`config.mk`:
```
export PLATFORM = ihp-sg13g2
export DESIGN_NAME = mc_ctrl
export DESIGN_NICKNAME = d
export VERILOG_FILES = /design/src/rtl/mc_pkg.sv /design/src/rtl/mc_decode.sv /design/src/rtl/mc_ctrl.sv
export SDC_FILE = /design/constraint.sdc
export NUM_CORES = 1
export LEC_CHECK = 0
export ABC_CLOCK_PERIOD_IN_PS = 2200
export BUFFER_PORTS_ARGS = -buffer_cell sg13g2_buf_2
export CAP_MARGIN = 10
export CORE_AREA = 18 18 81 84
export DETAILED_ROUTE_END_ITERATION = 6
export DIE_AREA = 0 0 99 102
export HOLD_SLACK_MARGIN = 0.03
export SYNTH_ARGS = -nofsm -noshare
export SYNTH_HDL_FRONTEND = slang
export SYNTH_SLANG_ARGS = --single-unit
export TNS_END_PERCENT = 5
```
`constraint.sdc`:
```
create_clock -name clk -period 2.2 [get_ports clk]
set_input_delay 0.33 -clock clk [delete_from_list [all_inputs] [get_ports clk]]
set_output_delay 0.33 -clock clk [all_outputs]
set_load 0.02 [all_outputs]
```
`src/rtl/mc_pkg.sv`:
```
// Shared encodings for the multi-cycle MIPS sequencer: opcodes, functs,
// control-field codes, FSM states and the decoded instruction record.
package mc_pkg;

    localparam logic [5:0] OP_RTYPE = 6'b000000;
    localparam logic [5:0] OP_ADDI  = 6'b001000;
    localparam logic [5:0] OP_ORI   = 6'b001101;
    localparam logic [5:0] OP_LUI   = 6'b001111;
    localparam logic [5:0] OP_LW    = 6'b100011;
    localparam logic [5:0] OP_LB    = 6'b100000;
    localparam logic [5:0] OP_SW    = 6'b101011;
    localparam logic [5:0] OP_SB    = 6'b101000;
    localparam logic [5:0] OP_BEQ   = 6'b000100;
    localparam logic [5:0] OP_BNE   = 6'b000101;
    localparam logic [5:0] OP_J     = 6'b000010;
    localparam logic [5:0] OP_JAL   = 6'b000011;

    localparam logic [5:0] FN_ADD = 6'b100000;
    localparam logic [5:0] FN_SUB = 6'b100010;
    localparam logic [5:0] FN_AND = 6'b100100;
    localparam logic [5:0] FN_OR  = 6'b100101;
    localparam logic [5:0] FN_SLT = 6'b101010;
    localparam logic [5:0] FN_JR  = 6'b001000;
    localparam logic [5:0] FN_NOP = 6'b000000;

    localparam logic [3:0] ALU_NOP = 4'd0;
    localparam logic [3:0] ALU_ADD = 4'd1;
    localparam logic [3:0] ALU_SUB = 4'd2;
    localparam logic [3:0] ALU_AND = 4'd3;
    localparam logic [3:0] ALU_OR  = 4'd4;
    localparam logic [3:0] ALU_SLT = 4'd5;
    localparam logic [3:0] ALU_LUI = 4'd6;

    localparam logic [1:0] NPC_PC4 = 2'b00;
    localparam logic [1:0] NPC_BR  = 2'b01;
    localparam logic [1:0] NPC_J   = 2'b10;
    localparam logic [1:0] NPC_JR  = 2'b11;

    localparam logic [1:0] WD_ALU = 2'b00;
    localparam logic [1:0] WD_MEM = 2'b01;
    localparam logic [1:0] WD_PC4 = 2'b10;

    localparam logic [1:0] GPR_RD = 2'b00;
    localparam logic [1:0] GPR_RT = 2'b01;
    localparam logic [1:0] GPR_RA = 2'b10;

    localparam logic [1:0] MW_NONE = 2'b00;
    localparam logic [1:0] MW_WORD = 2'b01;
    localparam logic [1:0] MW_BYTE = 2'b10;

    localparam logic [2:0] LA_WORD  = 3'b000;
    localparam logic [2:0] LA_SBYTE = 3'b001;

    typedef enum logic [2:0] {
        S_FETCH  = 3'd0,
        S_DECODE = 3'd1,
        S_EXEC   = 3'd2,
        S_MEM    = 3'd3,
        S_WB     = 3'd4
    } state_t;

    typedef enum logic [3:0] {
        C_ILLEGAL = 4'd0,
        C_RALU    = 4'd1,
        C_IALU    = 4'd2,
        C_LOAD    = 4'd3,
        C_STORE   = 4'd4,
        C_BEQ     = 4'd5,
        C_BNE     = 4'd6,
        C_J       = 4'd7,
        C_JAL     = 4'd8,
        C_JR      = 4'd9,
        C_NOP     = 4'd10
    } iclass_t;

    // Static per-instruction fields; the sequencer decides in which state each is driven.
    typedef struct packed {
        iclass_t    cls;
        logic [3:0] alu_op;
        logic       ext_op;
        logic       alu_src;
        logic [1:0] gpr_sel;
        logic [1:0] wd_sel;
        logic [2:0] laddr;
        logic [1:0] mem_write;
    } dec_t;

endpackage

```
`src/rtl/mc_decode.sv`:
```
// Combinational instruction decoder: Op/Funct to instruction class plus the
// static datapath fields the sequencer gates per state.
module mc_decode
    import mc_pkg::*;
(
    input  logic [5:0] op,
    input  logic [5:0] funct,
    output dec_t       dec
);

    always_comb begin
        dec           = '0;
        dec.cls       = C_ILLEGAL;
        dec.alu_op    = ALU_NOP;
        dec.gpr_sel   = GPR_RD;
        dec.wd_sel    = WD_ALU;
        dec.laddr     = LA_WORD;
        dec.mem_write = MW_NONE;
        case (op)
            OP_RTYPE: begin
                case (funct)
                    FN_ADD: begin dec.cls = C_RALU; dec.alu_op = ALU_ADD; end
                    FN_SUB: begin dec.cls = C_RALU; dec.alu_op = ALU_SUB; end
                    FN_AND: begin dec.cls = C_RALU; dec.alu_op = ALU_AND; end
                    FN_OR:  begin dec.cls = C_RALU; dec.alu_op = ALU_OR;  end
                    FN_SLT: begin dec.cls = C_RALU; dec.alu_op = ALU_SLT; end
                    FN_JR:  dec.cls = C_JR;
                    FN_NOP: dec.cls = C_NOP;
                    default: dec.cls = C_ILLEGAL;
                endcase
            end
            OP_ADDI: begin
                dec.cls = C_IALU; dec.alu_op = ALU_ADD; dec.ext_op = 1'b1;
                dec.alu_src = 1'b1; dec.gpr_sel = GPR_RT;
            end
            OP_ORI: begin
                dec.cls = C_IALU; dec.alu_op = ALU_OR;
                dec.alu_src = 1'b1; dec.gpr_sel = GPR_RT;
            end
            OP_LUI: begin
                dec.cls = C_IALU; dec.alu_op = ALU_LUI;
                dec.alu_src = 1'b1; dec.gpr_sel = GPR_RT;
            end
            OP_LW, OP_LB: begin
                dec.cls = C_LOAD; dec.alu_op = ALU_ADD; dec.ext_op = 1'b1;
                dec.alu_src = 1'b1; dec.gpr_sel = GPR_RT; dec.wd_sel = WD_MEM;
                dec.laddr = (op == OP_LB) ? LA_SBYTE : LA_WORD;
            end
            OP_SW, OP_SB: begin
                dec.cls = C_STORE; dec.alu_op = ALU_ADD; dec.ext_op = 1'b1;
                dec.alu_src = 1'b1;
                dec.mem_write = (op == OP_SB) ? MW_BYTE : MW_WORD;
            end
            OP_BEQ: begin dec.cls = C_BEQ; dec.alu_op = ALU_SUB; dec.ext_op = 1'b1; end
            OP_BNE: begin dec.cls = C_BNE; dec.alu_op = ALU_SUB; dec.ext_op = 1'b1; end
            OP_J:   dec.cls = C_J;
            OP_JAL: begin dec.cls = C_JAL; dec.gpr_sel = GPR_RA; dec.wd_sel = WD_PC4; end
            default: dec.cls = C_ILLEGAL;
        endcase
    end

endmodule

```
`src/rtl/mc_ctrl.sv`:
```
// Multi-cycle MIPS control sequencer: FETCH/DECODE/EXEC/MEM/WB state register
// with per-state gating of the decoded control fields. en is sampled in FETCH only.
module mc_ctrl
    import mc_pkg::*;
#(
    parameter logic [2:0] RESET_STATE = 3'd0
) (
    input  logic       clk,
    input  logic       rst,
    input  logic       en,
    input  logic [5:0] Op,
    input  logic [5:0] Funct,
    input  logic       Zero,
    output logic       PCWrite,
    output logic       IRWrite,
    output logic       RegWrite,
    output logic [1:0] MemWrite,
    output logic       EXTOp,
    output logic [3:0] ALUOp,
    output logic [1:0] NPCOp,
    output logic       ALUSrc,
    output logic [1:0] GPRSel,
    output logic [1:0] WDSel,
    output logic [2:0] LAddr,
    output logic       instr_done,
    output logic       illegal,
    output logic [2:0] state
);

    state_t state_q, state_d;
    dec_t   dec;

    mc_decode u_decode (
        .op    (Op),
        .funct (Funct),
        .dec   (dec)
    );

    always_ff @(posedge clk) begin
        if (rst) state_q <= state_t'(RESET_STATE);
        else     state_q <= state_d;
    end

    always_comb begin
        state_d  = state_q;
        PCWrite  = 1'b0;
        IRWrite  = 1'b0;
        RegWrite = 1'b0;
        MemWrite = MW_NONE;
        EXTOp    = 1'b0;
        ALUOp    = ALU_NOP;
        NPCOp    = NPC_PC4;
        ALUSrc   = 1'b0;
        GPRSel   = GPR_RD;
        WDSel    = WD_ALU;
        LAddr    = LA_WORD;
        illegal  = 1'b0;

        case (state_q)
            S_FETCH: begin
                if (en) begin
                    IRWrite = 1'b1;
                    state_d = S_DECODE;
                end
            end
            S_DECODE: state_d = S_EXEC;
            S_EXEC: begin
                ALUOp   = dec.alu_op;
                ALUSrc  = dec.alu_src;
                EXTOp   = dec.ext_op;
                state_d = S_FETCH;
                case (dec.cls)
                    C_RALU, C_IALU:  state_d = S_WB;
                    C_LOAD, C_STORE: state_d = S_MEM;
                    C_BEQ: begin
                        PCWrite = 1'b1;
                        NPCOp   = Zero ? NPC_BR : NPC_PC4;
                    end
                    C_BNE: begin
                        PCWrite = 1'b1;
                        NPCOp   = Zero ? NPC_PC4 : NPC_BR;
                    end
                    C_J: begin
                        PCWrite = 1'b1;
                        NPCOp   = NPC_J;
                    end
                    C_JAL: begin
                        PCWrite  = 1'b1;
                        NPCOp    = NPC_J;
                        RegWrite = 1'b1;
                        GPRSel   = dec.gpr_sel;
                        WDSel    = dec.wd_sel;
                    end
                    C_JR: begin
                        PCWrite = 1'b1;
                        NPCOp   = NPC_JR;
                    end
                    C_NOP: PCWrite = 1'b1;
                    default: begin
                        PCWrite = 1'b1;
                        illegal = 1'b1;
                    end
                endcase
            end
            S_MEM: begin
                // ALU fields stay driven so the memory address is stable.
                ALUOp  = dec.alu_op;
                ALUSrc = dec.alu_src;
                EXTOp  = dec.ext_op;
                if (dec.cls == C_STORE) begin
                    MemWrite = dec.mem_write;
                    PCWrite  = 1'b1;
                    state_d  = S_FETCH;
                end else begin
                    state_d = S_WB;
                end
            end
            S_WB: begin
                ALUOp    = dec.alu_op;
                ALUSrc   = dec.alu_src;
                EXTOp    = dec.ext_op;
                RegWrite = 1'b1;
                PCWrite  = 1'b1;
                GPRSel   = dec.gpr_sel;
                WDSel    = dec.wd_sel;
                LAddr    = dec.laddr;
                state_d  = S_FETCH;
            end
            default: state_d = S_FETCH;
        endcase

        instr_done = PCWrite;

        // Reset suppresses every write in the cycle it is seen.
        if (rst) begin
            state_d    = state_t'(RESET_STATE);
            PCWrite    = 1'b0;
            IRWrite    = 1'b0;
            RegWrite   = 1'b0;
            MemWrite   = MW_NONE;
            EXTOp      = 1'b0;
            ALUOp      = ALU_NOP;
            NPCOp      = NPC_PC4;
            ALUSrc     = 1'b0;
            GPRSel     = GPR_RD;
            WDSel      = WD_ALU;
            LAddr      = LA_WORD;
            instr_done = 1'b0;
            illegal    = 1'b0;
        end
    end

    assign state = rst ? 3'd0 : state_q;

endmodule

```
**After elaboration in Yosys (flattened, before gate mapping)**

Cells that the tools add are included.

- Register bits: 3
- Bits of input ports: 16
- Word-level logic and storage cells: 103

- Equal/unequal tests: 32
- Muxes and demuxes: 52
- Reduce and logical (&&, ||, !) cells: 18

Operators by type and width:

| operator | count |
|---|---|
| $eq A6 B6 Y1 const B | 9 |
| $pmux W4 S8 | 1 |
| $pmux W3 S5 | 2 |
| $eq A6 B4 Y1 const B | 4 |
| $mux W2 | 11 |
| $mux W1 | 20 |
| $mux W3 | 6 |
| $eq A4 B3 Y1 const B | 4 |
| $pmux W2 S2 | 4 |
| $reduce_or A5 Y1 | 3 |
| $reduce_or A7 Y1 | 2 |
| $eq A4 B4 Y1 const B | 3 |
| $eq A6 B2 Y1 const B | 2 |
| $eq A6 B3 Y1 const B | 2 |
| $logic_not A6 Y1 | 2 |
| $pmux W3 S4 | 1 |
| $pmux W4 S3 | 1 |
| $reduce_or A2 Y1 | 6 |
| $reduce_or A10 Y1 | 1 |
| $eq A4 B2 Y1 const B | 2 |
| $mux W4 | 2 |
| $pmux W2 S4 | 1 |
| $eq A3 B2 Y1 const B | 2 |
| $pmux W3 S2 | 1 |
| 9 further kinds | 10 |

**Longest topological paths before layout**

- Depth in word-level cells: 9
- Gate-level depth with buffers: 7
- Gate-level depth less buffers: 5

**Hierarchy**

A second synthesis with hierarchy kept.

- Cells, all modules: 158
- Area, all modules: 1705.2 um^2

By module, submodules not included:

| module | times used | cells an instance | area an instance (um^2) | seq. area each (um^2) |
|---|---|---|---|---|
| mc_decode | 1 | 88 | 943.3 | 0.0 |
| mc_ctrl | 1 | 70 | 761.9 | 147.0 |

**Worst setup path after synthesis**

No wires, ideal clock.

- Path kind: input port to output port
- Start: input port Op[0]
- End: output port instr_done
- Arrival time: 1315 ps
- Data required time: 1870 ps
- Path slack: 555 ps
- Stages: 7
- Path buffers: 2
- Path through: buf_8 nor3_2 nand4_1 nor3_2 or3_1 o21ai_1 buf_1

- Word-level cells in the longest chain between the ends: 8

Ends and longest elaborated chain:

| what | line | source |
|---|---|---|
| start: declaration | mc_ctrl.sv:11 | `input logic [5:0] Op,` |
| $eq A6 B4 Y1 or $eq A6 B6 Y1 (tied branches) | mc_decode.sv:19 | `case (op)` |
| $reduce_or A3 Y1 (no source line) or $reduce_or A2 Y1 (tied branches) | n/a |  |
| $pmux W4 S8 * | mc_decode.sv:19 |  |
| $eq A4 B3 Y1 (tied with other cells) | mc_ctrl.sv:72, mc_ctrl.sv:110 |  |
| $reduce_or A4 Y1 (no source line) | n/a |  |
| $mux W1 | mc_ctrl.sv:72 | `case (dec.cls)` |
| $pmux W1 S3 * | mc_ctrl.sv:59 | `case (state_q)` |
| $mux W1 * | n/a |  |
| end: declaration | mc_ctrl.sv:25 | `output logic instr_done,` |

Mark *: on every way between the ends. The rest lies on a longest branch, timed or not.

**Worst setup path in the final report**

- Start: input port Op[0]
- End: output port PCWrite

- Word-level cells in the longest chain between the ends: 8

Ends and longest elaborated chain:

| what | line | source |
|---|---|---|
| $eq A6 B4 Y1 or $eq A6 B6 Y1 (tied branches) | mc_decode.sv:19 |  |
| $reduce_or A3 Y1 (no source line) or $reduce_or A2 Y1 (tied branches) | n/a |  |
| $pmux W4 S8 * | mc_decode.sv:19 |  |
| $eq A4 B3 Y1 (tied with other cells) | mc_ctrl.sv:72, mc_ctrl.sv:110 |  |
| $reduce_or A4 Y1 (no source line) | n/a |  |
| $mux W1 | mc_ctrl.sv:72 |  |
| $pmux W1 S3 * | mc_ctrl.sv:59 |  |
| $mux W1 * | mc_ctrl.sv:135 | `if (rst) begin` |
| end: declaration | mc_ctrl.sv:14 | `output logic PCWrite,` |

Marks and branches as above.

==> impl_metrics.py <==
metrics = {
    "cells_and_area": {
        "largestRegisters": "state_q (3)",
        "nets": 171,
        "insertedDiodeCount": 0,
        "fin_util_pct": 38.51,
        "layout-drive-gt1-share_pct": 29.22,
        "top_register": "state_q",
        "layout_overhead_on_the_synthesized_area_pct": 28.74,
        "largest_register_ffs": 3,
    },
    "timing": {
        "hold_viol_final": 0,
        "setup_tns_ns": 0,
        "setup_viol": 0,
        "final_slew_violations": 0,
        "rsz0062_at_grt": "no",
        "relSlewSlack_pct": 86.95,
        "finalWorstPathRequiredPeriod_ns": 1.739,
        "worst_pin_slew_ns": 0.3273,
        "number_of_max_fanout_violations_in_the_final_report": 0,
        "timing.clock.skew_ns": 0.0008080,
        "min_period_over_period_pct": 79.06,
        "fmax_ghz": 0.5750,
    },
    "power": {
        "total_leakage_power_nw": 156.6,
        "p_clk_share_pct": 23.8,
        "cell_internal_pwr_w": 0.0001292,
        "seq_power_share_pct": 42.6,
        "ir_worst_vdd_mv": 1.199,
        "cellPowerDensity_nw_per_um2": 119.1,
        "power.share.switching_pct": 29.69,
        "power.switching_w": 0.00005461,
        "power.share.combinational_pct": 33.6,
    },
    "die": {
        "die-height_um": 102,
        "die_width_um": 99,
        "floorplan.core_area_um2": 4010,
        "die_area_um2": 10100,
        "start_util_pct": 29.91,
        "std_cell_rows": 17,
        "taps": 0,
        "design.portCount": 41,
    },
    "synth": {
        "synth_sequential_area_ratio_pct": 12.25,
        "ys_types": 27,
        "most_repeated_cell_in_the_gate_level_netlist_after_synthesis": "sg13g2_nor2_1",
        "synth-main-ff-cell": "sg13g2_dfrbpq_1",
        "post_synth_top_area_cell": "sg13g2_dfrbpq_1",
        "synth_top_cell_area_share_pct": 12.25,
        "syn-instance-count": 114,
        "flip_flop_and_latch_count_after_synthesis": 3,
        "mappedNetlistArea_um2": 1199,
        "synth.avg_cell_area_um2": 10.52,
        "synth.top_cells.by_area": "sg13g2_dfrbpq_1 (12%), sg13g2_nor2_1 (8.5%), sg13g2_a21oi_1 (8.3%)",
        "yosys_warnings": 1,
        "yosys-top-cells-count": "sg13g2_nor2_1 (14), sg13g2_a21oi_1 (11), sg13g2_inv_1 (9), sg13g2_nor2b_1 (9), sg13g2_nand2_1 (8)",
    },
    "clock_network": {
        "cts_tree": "built",
        "post_cts_resized": 0,
        "clk_pin_slew_worst_paths_ns": 0.03,
        "postCtsHoldBufs": 0,
        "cts.root.buffer_cell": "sg13g2_buf_2",
        "number_of_sinks_on_the_clock_net": 3,
        "cts_post_setup_buffers_inserted": 0,
        "clock_latency_at_the_later_pin_of_the_worst_skew_pair_ns": 0.13,
        "tritoncts.num_buffers": 3,
        "clock_path_buffers": 2,
        "htree_num_levels": 1,
    },
    "worst_setup_path": {
        "timing_worst_setup_path_type": "in2out",
        "endpoint_kind": "primary output",
        "r2r_end": "state_q[1]$_SDFFE_PP0P_",
        "worst_ep_arrival_time_ns": 1.41,
        "cp.required_ns": 1.87,
        "worstSetupStartpointType": "input pin",
        "r2r_slack_ns": 1.42,
        "timing.rr.start": "state_q[1]$_SDFFE_PP0P_",
        "worstSetupStartpoint": "Op[0]",
        "endpoint_of_the_most_critical_setup_path": "PCWrite",
        "r2r.worst_path.cells": 4,
        "critPathMaxFanout": 8,
    },
    "route": {
        "vias_per_cell": 5.461,
        "route.detailed.wl_per_inst_um": 22.08,
        "remaining_drc_errors": 0,
        "totalWireLength_mm": 3.400,
        "route.vias.total": 841,
        "postRouteAntennaNets": 0,
        "metal3_wirelength_mm": 1.572,
        "detailedRoute.firstIterationViolations": 56,
        "detailroute.wirelength.metal4_um": 36,
        "routed_length_on_metal2_mm": 1.791,
        "drt_pass1_iterations": 4,
    },
    "global_routing": {
        "groute.usage.overall_pct": 4.787,
        "grt_first_pass_wirelength_mm": 5.400,
        "grt_antenna_before_repair": 0,
        "grt_start_max_net_pins": 9,
        "grt.overflow.total": 0,
        "grt_pass1_vias": 880,
    },
    "hold_path": {
        "hold_path_class": "reg2reg",
        "hold_path_depth": 1,
    },
    "run": {
        "timing.max_cap.violations": 0,
    },
    "place": {
        "routabilityCongestion": 0.4905,
        "hpwlAfterDp_mm": 2.966,
        "io_buffers": 37,
    },
    "outcome": {
        "run_status": "finished, final reports clean",
    },
}
==> power groups by stage <==
| stage | clock (W) | sequential (W) | combinational [W] |
|---|---|---|---|
| after detailed placement | 0 | 0.0000789 | 0.0000612 |
| after floorplan | 0 | 0.0000778 | 0.0000386 |
| final | 0.0000438 | 0.0000783 | 0.0000619 |
| after CTS | 0.0000461 | 0.0000783 | 0.0000613 |
| after global placement | 0 | 0.0000790 | 0.0000598 |
| after global routing | 0.0000517 | 0.0000785 | 0.0000685 |
==> cells in the final DEF, fill, tap and decap left out <==
cell,instances
sg13g2_buf_2,40
sg13g2_nor2_1,14
sg13g2_a21oi_1,11
sg13g2_inv_1,10
sg13g2_nor2b_1,9
sg13g2_nand2_1,8
sg13g2_nand2b_1,7
sg13g2_nand3_1,7
sg13g2_nor4_1,6
sg13g2_nor3_1,6
sg13g2_nor3_2,3
sg13g2_o21ai_1,3
sg13g2_tielo,3
sg13g2_buf_1,3
sg13g2_dfrbpq_1,3
sg13g2_tiehi,3
sg13g2_and2_1,2
sg13g2_xnor2_1,2
sg13g2_nand4_1,2
sg13g2_xor2_1,2
sg13g2_nor4_2,2
sg13g2_a22oi_1,2
sg13g2_mux2_1,2
sg13g2_and3_1,1
sg13g2_a21o_1,1
sg13g2_or3_1,1
sg13g2_nand3b_1,1
==> metal layers <==
layer   global-route usage [%]  share of wire (%)
Metal4                       0                1.1
Metal2                   11.47                 53
Metal3                   7.990                 46
Metal5                       0                  0
==> critical path, stage by stage <==
cell            delay (ns)
sg13g2_buf_2          0.10
sg13g2_nor3_2         0.24
sg13g2_nand4_1        0.28
sg13g2_nor3_2         0.16
sg13g2_or3_1          0.12
sg13g2_o21ai_1        0.07
sg13g2_buf_2          0.12
==> logic make-up after synthesis <==
kind of cell | Yosys count | synth area share [%]
xor+xnor | 4 | 4.841
simple gates | 69 | 54.92
compound gates | 17 | 13.46
buf+inv | 17 | 10.29
mux | 2 | 3.026
other cells | 2 | 1.210
flops | 3 | 12.25
==> area by class of cell <==
type | count | area, µm²
fillers | 281 | 2466
multi-input cells | 92 | 914.5
repair buffers | 40 | 357.4
flip-flops and latches | 3 | 147.0
inverters | 9 | 48.99
tie cells | 6 | 43.55
clock buffers | 3 | 27.22
clock inverters | 1 | 5.443
==> per-stage QoR <==
| step | cells | worst slack (ns) | hold WS, ns | instance area (µm²) | power [W] |
|---|---|---|---|---|---|
| floorplan | 118 | 0.5549 | 0.2909 | 1228 | 0.0001164 |
| global placement | 150 | 0.5586 | 0.3323 | 1511 | 0.0001388 |
| detailed placement | 150 | 0.4844 | 0.3331 | 1511 | 0.0001401 |
| CTS | 154 | 0.4809 | 0.3433 | 1544 | 0.0001857 |
| global route | 154 | 0.3077 | 0.3633 | 1544 | 0.0001987 |
| finish | 154 | 0.4608 | 0.3380 | 1544 | 0.0001839 |
==> worst min path at each step <==
stage / start / endpoint / slack, ns
floorplan: state_q[2]$_SDFFE_PP0P_ / state_q[1]$_SDFFE_PP0P_ / 0.29
global placement: state_q[2]$_SDFFE_PP0P_ / state_q[1]$_SDFFE_PP0P_ / 0.33
detailed placement: state_q[2]$_SDFFE_PP0P_ / state_q[1]$_SDFFE_PP0P_ / 0.33
CTS: state_q[2]$_SDFFE_PP0P_ / state_q[1]$_SDFFE_PP0P_ / 0.34
global route: rst / state_q[2]$_SDFFE_PP0P_ / 0.36
finish: state_q[2]$_SDFFE_PP0P_ / state_q[1]$_SDFFE_PP0P_ / 0.34
Power figures use the tool's default switching activity.
